==> src/rtl/pulse_gen.sv <==
// Pulse-train generator: N pulses of H cycles high separated by L-cycle gaps,
// with a one-cycle DONE strobe on completion and an abort path back to idle.
module pulse_gen #(
  parameter int CNT_W = 8
) (
  input  logic             SYS_CLK,
  input  logic             A_RESET,
  input  logic             START,
  input  logic [CNT_W-1:0] HIGH_LEN,
  input  logic [CNT_W-1:0] LOW_LEN,
  input  logic [CNT_W-1:0] NUM_PULSES,
  input  logic             ABORT,
  output logic             PULSE,
  output logic             BUSY,
  output logic             DONE,
  output logic [CNT_W-1:0] PULSE_IDX
);

  typedef enum logic [1:0] {
    IDLE = 2'd0,
    HIGH = 2'd1,
    LOW  = 2'd2,
    FIN  = 2'd3
  } state_t;

  localparam logic [CNT_W-1:0] ZERO = {CNT_W{1'b0}};
  localparam logic [CNT_W-1:0] ONE  = {{(CNT_W-1){1'b0}}, 1'b1};

  state_t           state, state_nxt;
  logic [CNT_W-1:0] cnt, cnt_nxt;
  logic [CNT_W-1:0] idx, idx_nxt;
  logic [CNT_W-1:0] h_len, h_len_nxt;
  logic [CNT_W-1:0] l_len, l_len_nxt;
  logic [CNT_W-1:0] n_pulses, n_pulses_nxt;
  logic             pulse_ff, busy_ff, done_ff;

  // A zero length behaves as one cycle, so the counter load is never negative.
  function automatic logic [CNT_W-1:0] len_m1(input logic [CNT_W-1:0] len);
    if (len == ZERO) begin
      len_m1 = ZERO;
    end else begin
      len_m1 = len - ONE;
    end
  endfunction

  // Next-state, counter and capture logic.
  always_comb begin
    state_nxt    = state;
    cnt_nxt      = cnt;
    idx_nxt      = idx;
    h_len_nxt    = h_len;
    l_len_nxt    = l_len;
    n_pulses_nxt = n_pulses;
    case (state)
      IDLE: begin
        if (START && !ABORT) begin
          h_len_nxt    = HIGH_LEN;
          l_len_nxt    = LOW_LEN;
          n_pulses_nxt = NUM_PULSES;
          idx_nxt      = ZERO;
          if (NUM_PULSES == ZERO) begin
            state_nxt = FIN;
          end else begin
            state_nxt = HIGH;
            cnt_nxt   = len_m1(HIGH_LEN);
          end
        end else begin
          state_nxt = IDLE;
        end
      end
      HIGH: begin
        if (ABORT) begin
          state_nxt = IDLE;
        end else if (cnt == ZERO) begin
          idx_nxt = idx + ONE;
          // idx never exceeds N-1 here, so idx+1 cannot wrap.
          if ((idx + ONE) == n_pulses) begin
            state_nxt = FIN;
          end else begin
            state_nxt = LOW;
            cnt_nxt   = len_m1(l_len);
          end
        end else begin
          cnt_nxt = cnt - ONE;
        end
      end
      LOW: begin
        if (ABORT) begin
          state_nxt = IDLE;
        end else if (cnt == ZERO) begin
          state_nxt = HIGH;
          cnt_nxt   = len_m1(h_len);
        end else begin
          cnt_nxt = cnt - ONE;
        end
      end
      FIN: begin
        state_nxt = IDLE;
      end
      default: begin
        state_nxt = IDLE;
      end
    endcase
  end

  // State, counters and captured lengths.
  always_ff @(posedge SYS_CLK or posedge A_RESET) begin
    if (A_RESET) begin
      state    <= IDLE;
      cnt      <= ZERO;
      idx      <= ZERO;
      h_len    <= ZERO;
      l_len    <= ZERO;
      n_pulses <= ZERO;
    end else begin
      state    <= state_nxt;
      cnt      <= cnt_nxt;
      idx      <= idx_nxt;
      h_len    <= h_len_nxt;
      l_len    <= l_len_nxt;
      n_pulses <= n_pulses_nxt;
    end
  end

  // Output flops mirror the decode of the state register, one flop per output.
  always_ff @(posedge SYS_CLK or posedge A_RESET) begin
    if (A_RESET) begin
      pulse_ff <= 1'b0;
      busy_ff  <= 1'b0;
      done_ff  <= 1'b0;
    end else begin
      pulse_ff <= (state_nxt == HIGH);
      busy_ff  <= (state_nxt == HIGH) || (state_nxt == LOW);
      done_ff  <= (state_nxt == FIN);
    end
  end

  assign PULSE     = pulse_ff;
  assign BUSY      = busy_ff;
  assign DONE      = done_ff;
  assign PULSE_IDX = idx;

endmodule

==> config.mk <==
export PLATFORM = ihp-sg13g2
export DESIGN_NAME = pulse_gen
export DESIGN_NICKNAME = d
export VERILOG_FILES = /design/src/rtl/pulse_gen.sv
export SDC_FILE = /design/constraint.sdc
export NUM_CORES = 1
export LEC_CHECK = 0
export BUFFER_PORTS_ARGS = -buffer_cell sg13g2_buf_2
export CAP_MARGIN = 20
export CORE_MARGIN = 22
export CORE_UTILIZATION = 45
export DETAILED_ROUTE_END_ITERATION = 10
export PLACE_DENSITY = 0.66
export SYNTH_ARGS = -nofsm -noshare
export SYNTH_HDL_FRONTEND = slang
export SYNTH_SLANG_ARGS = --single-unit
==> constraint.sdc <==
create_clock -name SYS_CLK -period 4.1 [get_ports SYS_CLK]
set_input_delay 0.82 -clock SYS_CLK [delete_from_list [all_inputs] [get_ports SYS_CLK]]
set_output_delay 0.82 -clock SYS_CLK [all_outputs]
set_load 0.03 [all_outputs]
==> impl_results.md, run 1 <==
* Slew headroom at 78.0%
* Critical path cell sequence: buf_2 > nor4_1 > buf_1 > buf_1 > buf_1 > mux2_1
* Max clock buf depth at 2
* CTS H-tree depth at 3
* Worst Setup Slack, final at roughly 1900 ps
* Critical path type: in -> reg
* CTS Hold Bufs at 0
* Fmax at approximately 460 MHz
* Psw at 0.257 mW
* Setup violations, final at 0
* RSZ-0062 raised after global routing: no
* Router iterations before antenna repair at 4
* DRC at 0
* Die Ht at between 150 and 200 um
* Initial core utilization at 46.9%
* Place WS at ~1700 ps
* Worst Tran Pin Value at between 500 and 600 ps
* Unique masters post-synth at 33
* Peak supply drop at about 0.0026 V
* Status: completed
* Overflow left after global routing at 0
* Buffers & Inverters on Critical Path at 4
* LEAKAGE at between 300 and 400 nW
* Arrival time at the worst endpoint at about 2300 ps
* Clk_skew at roughly 6.5 ps
* Chip width at 150 um
* Core ar. at 0.0108 mm^2
* Vias per inst at roughly 6.5
* Post-synth net total at approximately 340
* Die ar. at ~0.023 mm^2
* Final #Nets at ~400
* Hpwl dp at 7380 um
* Metal2 wire length at 4980 um
* Fraction of layout cells with a size suffix above 1 at about 15%
* Top-area cell type share of the netlist area at a little over two fifths
* Sw Share at about 22%
* CP peak stage delay at roughly 500 ps
* Final Hold Fails at 0
* Ys Warns at 1
* Setup_tns at 0 ps
* Post-CTS Repair Setup Buffers at 0
* Commonest non-fill, non-tap cell in the layout: dfrbpq_1
* Num CTS Buffers at 9
* Clock transition at the registers of the reported paths at ~50 ps
* Port buffer count at 38
* Gpl congestion at 0.512
* First-pass GRT wire length at 15100 um
* Clock sinks at 45
* Internal at around 0.9 mW
* Antenna viol nets, final at 0
* Final worst-path cycle share at a little over half
* Final Instance Count excl. Fillers at about 370
* Pwr/cell area at about 210 mW/mm^2
* Placed insts at 362
* Post-Route WL at 9270 um
* Sequential share of power at 65.7%
* Logic pwr share at between 10% and 20%
* CP max FO at 8
* Worst hold path class: reg -> reg
* Reg-to-reg slack, setup at 2340 ps
* Area contributors post-synth: dfrbpq_1 (44%), mux2_1 (11%), o21ai_1 (6.6%), nand2_1 (3.6%), nor3_1 (3.4%)
* Routed wl Metal4 at roughly 140 um
* Initial DRC count at 154
* All-layer global routing usage at under 10%
* Delay-heaviest family, CP: buffers and inverters
* Max Cap Viol at 0
* Synthesized cell area at ~0.0051 mm^2
* Metal3 wire length at roughly 4100 um
* Clock Root Buffer: buf_4
* Top-Level Pins at 39
* Max-fanout violation count at 0
* Syn-to-layout area delta at 11.1%
* Design Area, Final at about 0.0056 mm^2
* Post-CTS Resized at 0
* Sequential share of the synthesized area at approximately 44%
* Antenna violations before repair at 0
* Largest net degree at the start of global routing at 9
* CP Launch Type: primary input
* CP dominant cell by count: buf_1
* Via count at 2414
* Antenna cells at 0
* Post-DR wirelength/cell at 24.8 um
* Post-layout min period at ~2200 ps
* Vias in the first global route at roughly 2500
* Req. time, crit path at roughly 4200 ps
* Max-slew violations at 0
* Commonest non-fill, non-tap cells in the layout: dfrbpq_1 (45), buf_2 (38), o21ai_1 (37)
* Overall Power at ~1.2 mW
* Critical-path cell with the highest stage delay: nor4_1
* FP Rows at 27
* Skew-Pair Late Insertion Delay at ~230 ps
* Post-DP Area at around 0.0055 mm^2
* FF+latch count, synth at 45
* Post-Syn Area per Cell at about 16 um^2
* Clock Power Share at 15.5%
* CP Capture Type: flop
* Syn Inst Count at about 310
* CTS tree: done
* Most used DFF post-synth: dfrbpq_1
* Cell taking the most area after synthesis: dfrbpq_1
* Well Taps at 0
==> power groups by stage <==
stage | Combinational, mW | Clock (mW) | Sequential [mW]
4_1_cts | 0.218 | 0.184 | 0.760
5_1_grt | 0.244 | 0.200 | 0.769
6_report | 0.218 | 0.180 | 0.760
3_3_place_gp | 0.214 | 0 | 0.766
2_1_floorplan | 0.172 | 0 | 0.753
3_5_place_dp | 0.216 | 0 | 0.767
==> cell usage after synthesis (6+ instances only) <==
cell type and instances:
nor2_1 20, nand3_1 7, nor4_1 12, or2_1 6, nor2b_1 14, a21oi_1 14, xor2_1 7, dfrbpq_1 45
xnor2_1 7, nand2_1 25, mux2_1 30, buf_1 6, nor3_1 19, inv_1 8, o21ai_1 37, nand2b_1 14
==> cell type report <==
class,instances,area (um^2)
Clock buffer,9,131
Sequential cell,45,2200
Timing Repair Buffer,57,483
Multi-Input combinational cell,252,2740
Fill cell,630,5160
Inverter,8,43.5
Clock inverter,3,16.3
==> cell families (layout without fill, tap and decap cells) <==
kind of cell | Yosys count | count (layout) | share of synthesized area [%]
AND/OR/NAND/NOR | 143 | 143 | 26.5
AO/OA/AOI/OAI | 64 | 64 | 12.5
flip-flops | 45 | 45 | 43.6
multiplexers | 31 | 31 | 11.2
buffers and inverters | 17 | 77 | 2.26
XOR/XNOR | 14 | 14 | 4.02
==> worst register-to-register path: cells and delay by family (launching register included) <==
kind                   cells  stage delay [ps]
AO/OA/AOI/OAI              2              210
buffers and inverters      1              190
AND/OR/NAND/NOR            4             1010
flip-flops                 1              230
==> worst paths after layout <==
check / endpoint / from / cells after the start
max reg2reg: PULSE_IDX[4]$_DFFE_PP0P_ / cnt[0]$_DFFE_PP0P_ / 7
max in group asynchronous: state[1]$_DFF_PP0_ / A_RESET / 5
min: h_len[3]$_DFFE_PP0P_ / h_len[3]$_DFFE_PP0P_ / 2
max: l_len[0]$_DFFE_PP0P_ / ABORT / 6
min reg2reg: h_len[3]$_DFFE_PP0P_ / h_len[3]$_DFFE_PP0P_ / 2
min in group asynchronous: l_len[6]$_DFFE_PP0P_ / A_RESET / 2
==> registers in the layout (all words and copies together), names as in the netlist <==
| name | cells |
|---|---|
| PULSE_IDX | 8 |
| cnt | 8 |
| h_len | 8 |
| l_len | 8 |
| n_pulses | 8 |
| state | 2 |
| BUSY | 1 |
| DONE | 1 |
| PULSE | 1 |
==> through the flow <==
step / hold slack [ps] / utilization (%)
floorplan: 289 / -
global placement: 304 / 50.7
detailed placement: 316 / 50.7
CTS: 329 / 52.1
global route: 343 / 52.1
finish: 329 / 52.1
==> routing by layer <==
metal	global-route usage [%]	vias up	share of wire, %
Metal5	0	-	0
Metal1	-	1282	-
Metal4	0	0	1.5
Metal3	9.41	34	45
Metal2	15.5	1098	54
Power figures use the tool's default switching activity.
==> run 2, diff against run 1 <==
- ABC_AREA: not set -> 1
- PLACE_DENSITY: 0.66 -> 0.67
- clock period: 4.1 -> 2.05 ns (I/O delays scaled with it)
==> run 2 against run 1 <==
Compared with the run above: combinational power increased to 3.2 times the previous value; die area shrank 1.4%; cell area down 2.4%; first-iteration DRC count is 18% lower; clock power is 110% higher; largest cell class unchanged.
==> impl_results.md, run 2 <==
* Most used DFF post-synth: dfrbpq_1
* Number of fill cells at 660 (+4.8%)
* Max-fanout violation count at 0 (unchanged)
* CTS H-tree depth at 3 (unchanged)
* Post-Route WL at 9120 um (-1.7%)
* Crit path to: cnt[5]$_DFFE_PP0P_
* Syn Inst Count at 354 (+13%)
* Final #Nets at 442 (+10%)
* Critical path type: reg -> reg
* RSZ-0062 raised after global routing: no
* FF-to-FF Start: cnt[0]$_DFFE_PP0P_
* Post-CTS Repair Setup Buffers at 0 (unchanged)
* Clock Power Share at 13.9% (-1.6 points)
* Max clock buf depth at 2 (unchanged)
* LEAKAGE at 343 nW (-0.68%)
* Reg-to-reg slack, setup at 260 ps (-2080 ps)
* Max-slew violations at 0 (unchanged)
* Vias per inst at 5.78 (-10%)
* Router iterations before antenna repair at 4 (unchanged)
* Chip width at 149 um (-0.73%)
* Critical Path Source: cnt[0]$_DFFE_PP0P_
* FP Rows at 27 (unchanged)
* Psw at 0.721 mW (+180%)
* Die ar. at 0.0222 mm^2 (-1.4%)
* Clock Root Buffer: buf_4
* Slew headroom at 85.8% (+7.8 points)
* Gpl congestion at 0.492 (-3.9%)
* Post-CTS Resized at 0 (unchanged)
* Peak supply drop at 0.00554 V (+110%)
* Area contributors post-synth: dfrbpq_1 (45%), nand2_1 (9.7%), o21ai_1 (7.1%), nand3_1 (6.6%), inv_1 (4.8%)
* DRC at 0 (unchanged)
* Antenna viol nets, final at 0 (unchanged)
* Commonest non-fill, non-tap cells in the layout: nand2_1 (66), inv_1 (47), dfrbpq_1 (45)
* CP peak stage delay at 310 ps (-180 ps)
* Worst Setup Slack, final at 256 ps (-1660 ps)
* Syn-to-layout area delta at 10.7%
* Top-area cell type share of the netlist area at 44.5% (+0.91 points)
* Core ar. at 0.0107 mm^2 (-0.91%)
* Ys Warns at 1 (unchanged)
* FF+latch count, synth at 45 (unchanged)
* Place WS at 242 ps (-1470 ps)
* Post-synth net total at 382 (+12%)
* Critical path cell sequence: nor2_2 > nand2_2 > nor2_2 > nand3b_1 > nor2_1 > nand2b_2 > nand2_1 > nand3_1 > inv_1 > nand3_1 > nand3_1 > nand2_1
* First-pass GRT wire length at 14300 um (-4.8%)
* Final worst-path cycle share at 87.5%
* Internal at 1.94 mW (+120%)
* Final Hold Fails at 0 (unchanged)
* Sw Share at 27.0% (+4.9 points)
* Skew-Pair Late Insertion Delay at 240 ps (about the same)
* Vias in the first global route at 2395 (-4.6%)
* Max Cap Viol at 0 (unchanged)
* Post-DP Area at 0.00533 mm^2 (-2.5%)
* Crit path depth at 12 (+6)
* Design Area, Final at 0.00548 mm^2 (-2.4%)
* Arrival time at the worst endpoint at 1920 ps (-370 ps)
* Fraction of layout cells with a size suffix above 1 at 17.1% (+2.4 points)
* Count leader, synth: nand2_1
* Clk_skew at 11.5 ps (+5.00 ps)
* CP max FO at 8 (unchanged)
* Post-layout min period at 1790 ps
* Port buffer count at 38 (unchanged)
* Worst Tran Pin Value at 357 ps (-195 ps)
* Critical-path cell with the highest stage delay: nand3_1
* Die Ht at 149 um (-0.73%)
* Clock sinks at 45 (unchanged)
* Worst hold path class: reg -> reg
* Worst r2r path cells at 12 (+5)
* Via count at 2399 (-0.62%)
* Cell taking the most area after synthesis: dfrbpq_1
* Post-DR wirelength/cell at 22.0 um (-11%)
* Overflow left after global routing at 0 (unchanged)
* Fmax at ~560 MHz
* CP dominant cell by count: nand3_1
* Hpwl dp at 7320 um (-0.73%)
* CP Capture Type: flop
* Top-Level Pins at 39 (unchanged)
* Sequential share of power at 60.1% (-5.6 points)
* Setup_tns at 0 ps (unchanged)
* Initial DRC count at 126 (-18%)
* CP Launch Type: flop
* Well Taps at 0 (unchanged)
* Largest net degree at the start of global routing at 9 (unchanged)
* Initial core utilization at 46.4% (-0.54 points)
* Buffers & Inverters on Critical Path at 1 (-3)
* Setup violations, final at 0 (unchanged)
* Status: completed
* Sequential share of the synthesized area at 44.5% (+0.91 points)
* CTS tree: done
* Clock transition at the registers of the reported paths at 50 ps (about the same)
* Unique masters post-synth at 25 (-24%)
* Antenna cells at 0 (unchanged)
* Num CTS Buffers at 9 (unchanged)
* Pwr/cell area at 486 mW/mm^2 (+140%)
* Antenna violations before repair at 0 (unchanged)
* Hold Slack at 301 ps (-27.7 ps)
* Synthesized cell area at 0.00495 mm^2 (-2.0%)
* Worst R2R End: cnt[5]$_DFFE_PP0P_
* CTS Hold Bufs at 0 (unchanged)
* Post-Syn Area per Cell at 14.0 um^2 (-13%)
* Req. time, crit path at 2180 ps (-2030 ps)
* All-layer global routing usage at 5.88% (-0.17 points)
* Logic pwr share at 26.0% (+7.2 points)
* Delay-heaviest family, CP: simple AND/OR/NAND/NOR gates
* Commonest non-fill, non-tap cell in the layout: nand2_1
* Top cells by count, synth: nand2_1 (66), dfrbpq_1 (45), inv_1 (44)
## run 2: cell families after synthesis
| family | Yosys count | synth area share (%) |
|---|---|---|
| xor gates and xnor gates | 11 | 3.22 |
| and+or+nand+nor | 173 | 29.7 |
| DFF | 45 | 44.5 |
| buffers and inverters | 52 | 6.96 |
| AOI/OAI and AO/OA | 62 | 11.6 |
| muxes | 11 | 4.03 |
## run 2: metrics by stage
step	utilization (%)	std cells	power (mW)
2_1_floorplan	-	354	2.14
5_1_grt	51.3	415	2.81
4_1_cts	51.3	415	2.68
3_5_place_dp	49.9	403	2.31
6_report	51.3	415	2.67
3_3_place_gp	49.9	403	2.29
## run 2: worst register-to-register path, stage delays in order, from the launching register on
cell      delay (ps)
dfrbpq_1         210
nor2_2           100
nand2_2           70
nor2_2            90
nand3b_1         130
nor2_1           120
nand2b_2         120
nand2_1           60
nand3_1          190
inv_1            110
nand3_1          310
nand3_1          120
nand2_1           70
## run 2: power groups by stage
stage | combinational (mW) | clock [mW] | sequential (mW)
after floorplan | 0.538 | 0 | 1.60
after global placement | 0.675 | 0 | 1.61
after detailed placement | 0.688 | 0 | 1.62
after CTS | 0.694 | 0.380 | 1.60
after global routing | 0.778 | 0.409 | 1.63
final | 0.693 | 0.370 | 1.60
## run 2: area by class of cell
cell class	count	area, um^2	share of cell area, %
inverters	44	240	4.37
repair buffers	57	486	8.87
clock buffers	9	131	2.38
flip-flops and latches	45	2200	40.2
clock inverters	3	16.3	0.298
multi-input cells	257	2400	43.9
## run 2: worst min-delay path by stage
stage,end,startpoint,depth (start not counted)
after floorplan,cnt[2]$_DFFE_PP0P_,cnt[2]$_DFFE_PP0P_,2
after global placement,cnt[2]$_DFFE_PP0P_,cnt[2]$_DFFE_PP0P_,2
after detailed placement,cnt[2]$_DFFE_PP0P_,cnt[2]$_DFFE_PP0P_,2
after CTS,cnt[2]$_DFFE_PP0P_,cnt[2]$_DFFE_PP0P_,2
after global routing,cnt[2]$_DFFE_PP0P_,cnt[2]$_DFFE_PP0P_,2
final,cnt[2]$_DFFE_PP0P_,cnt[2]$_DFFE_PP0P_,2
## run 2: routing by layer
| metal | routed length, um | up-vias | global-route usage, % |
|---|---|---|---|
| Metal5 | 0 | - | 0 |
| Metal4 | 222 | 0 | 0 |
| Metal1 | - | 1306 | - |
| Metal2 | 5040 | 1061 | 15.5 |
| Metal3 | 3850 | 32 | 8.89 |
==> run 3, diff against run 2 <==
- CORE_UTILIZATION: 45 -> 42
- PLACE_DENSITY: 0.67 -> 0.63
- RECOVER_POWER: not set -> 25
- SETUP_SLACK_MARGIN: not set -> 0.1
==> run 3 against run 2 <==
Compared with the run above: first-iteration DRC count shrank 9.5%; wire length shrank 0.32%; sequential share of layout area down 0.16 points; clock power is essentially flat; utilization fell by 3.4 points; count of clock-buffer cells in the layout is the same; critical path type unchanged; largest cell class unchanged; highest routed layer unchanged.
==> impl_results.md, run 3 (same netlist as run 2, synthesis figures left out) <==
* Vias in the first global route at 2415 (+0.84%)
* Antenna cells at 0 (unchanged)
* Crit path to: cnt[0]$_DFFE_PP0P_
* Overflow left after global routing at 0 (unchanged)
* Worst hold path class: reg -> reg
* Metal2 wire length at 5010 um (-0.63%)
* CP Launch Type: flop
* Worst Tran Pin Value at 351 ps (-6.20 ps)
* Initial core utilization at 43.1% (-3.2 points)
* Post-DP Area at 0.00534 mm^2 (about the same)
* Worst r2r path cells at 12 (unchanged)
* Max clock buf depth at 2 (unchanged)
* Post-DR wirelength/cell at 21.7 um (-1.0%)
* Max-fanout violation count at 0 (unchanged)
* CP max FO at 8 (unchanged)
* Final Hold Fails at 0 (unchanged)
* Peak supply drop at 0.00244 V (-56%)
* Vias per inst at 5.70 (-1.5%)
* Routed wl Metal4 at 220 um (-0.90%)
* Hold Slack at 301 ps (-0.124 ps)
* Arrival time at the worst endpoint at 1880 ps (-40 ps)
* Max Cap Viol at 0 (unchanged)
* Critical path type: reg -> reg
* Pwr/cell area at 483 mW/mm^2 (-0.72%)
* Commonest non-fill, non-tap cells in the layout: nand2_1 (66), inv_1 (47), dfrbpq_1 (45)
* Syn-to-layout area delta at 11.1%
* Slew headroom at 86.0% (+0.25 points)
* FP Rows at 28 (+3.7%)
* FF-to-FF Start: cnt[0]$_DFFE_PP0P_
* CTS tree: done
* DRC at 0 (unchanged)
* Final worst-path cycle share at 85.8% (-1.7 points)
* All-layer global routing usage at 5.55% (-0.33 points)
* Req. time, crit path at 2170 ps (about the same)
* Clock Root Buffer: buf_4
* Antenna violations before repair at 0 (unchanged)
* CTS Hold Bufs at 0 (unchanged)
* Metal3 wire length at 3850 um (+0.13%)
* Gpl congestion at 0.488 (-0.75%)
* Antenna viol nets, final at 0 (unchanged)
* Post-layout min period at 1760 ps (-34.2 ps)
* Final #Nets at 445 (+0.68%)
* Hpwl dp at 7240 um (-1.2%)
* Largest net degree at the start of global routing at 9 (unchanged)
* Via count at 2381 (-0.75%)
* Initial DRC count at 114 (-9.5%)
* Hold depth at 2 (unchanged)
* Die ar. at 0.0233 mm^2 (+5.0%)
* Post-Route WL at 9090 um (-0.32%)
* Router iterations before antenna repair at 4 (unchanged)
* Clk_skew at 10.3 ps (-1.17 ps)
* Hold_sp: cnt[2]$_DFFE_PP0P_
* CTS H-tree depth at 3 (unchanged)
* Top-Level Pins at 39 (unchanged)
* CP Capture Type: flop
* Setup violations, final at 0 (unchanged)
* Well Taps at 0 (unchanged)
* Clock sinks at 45 (unchanged)
* Num CTS Buffers at 9 (unchanged)
* Die Ht at 153 um (+2.5%)
* Chip width at 153 um (+2.5%)
* Reg-to-reg slack, setup at 290 ps (+30 ps)
* Top Layer Used: Metal4
* Fraction of layout cells with a size suffix above 1 at 16.3% (-0.84 points)
* Status: completed
* RSZ-0062 raised after global routing: no
* Skew-Pair Late Insertion Delay at 240 ps (about the same)
* Post-CTS Resized at 0 (unchanged)
* Worst R2R End: cnt[0]$_DFFE_PP0P_
* Port buffer count at 38 (unchanged)
* First-pass GRT wire length at 14600 um (+1.9%)
* Fmax at 568 MHz (+1.9%)
* Clock transition at the registers of the reported paths at 50 ps (about the same)
* Max-slew violations at 0 (unchanged)
* Commonest non-fill, non-tap cell in the layout: nand2_1
* Critical Path Source: cnt[0]$_DFFE_PP0P_
* Setup_tns at 0 ps (unchanged)
* LEAKAGE at 392 nW (+14%)
* Core ar. at 0.0115 mm^2 (+7.5%)
* Design Area, Final at 0.00550 mm^2 (+0.40%)
run 3: worst max-delay path, cell delays in order (launching register included):
cell and delay (ps):
dfrbpq_1 210, nor2_2 100, nand2_2 80, nor2_2 80
nand3b_1 130, nor2_1 120, nand2b_2 110, nand2_1 50
nand3_1 180, inv_1 100, nand3_1 290, nand3_1 120
nand2_1 70
run 3: repair_timing:
action,4_1_cts,5_1_grt
endpoints found under the setup margin,0,2
setup buffers,0,2
endpoints found under the hold margin,0,0
run 3: area by class of cell:
class | instances | area [um^2]
Inverter | 44 | 240
Timing Repair Buffer | 60 | 508
Clock inverter | 3 | 16.3
Clock buffer | 9 | 131
Fill cell | 717 | 5980
Sequential cell | 45 | 2200
Multi-Input combinational cell | 257 | 2400
run 3: how the worst min path moves through the flow:
stage | endpoint | slack [ps]
finish | cnt[2]$_DFFE_PP0P_ | 300
global route | h_len[3]$_DFFE_PP0P_ | 320
CTS | cnt[2]$_DFFE_PP0P_ | 300
detailed placement | cnt[2]$_DFFE_PP0P_ | 290
global placement | h_len[4]$_DFFE_PP0P_ | 290
floorplan | cnt[2]$_DFFE_PP0P_ | 270
run 3: metal layers:
| metal | track usage [%] | up-vias |
|---|---|---|
| Metal1 | - | 1314 |
| Metal4 | 0.157 | 0 |
| Metal3 | 8.25 | 25 |
| Metal2 | 14.6 | 1042 |
| Metal5 | 0 | - |
run 3: report_power, final:
group / switching [mW] / internal [mW]
clock: 0.206 / 0.166
sequential: 0.109 / 1.49
combinational: 0.398 / 0.289
total: 0.713 / 1.94
run 3: stage by stage:
step | power [mW] | worst slack [ps] | utilization [%] | std cells
after floorplan | 2.14 | 504 | - | 354
after global placement | 2.30 | 329 | 46.5 | 404
after detailed placement | 2.30 | 282 | 46.5 | 404
after global routing | 2.81 | 101 | 47.9 | 418
final | 2.66 | 291 | 47.9 | 418
after CTS | 2.67 | 299 | 47.8 | 416
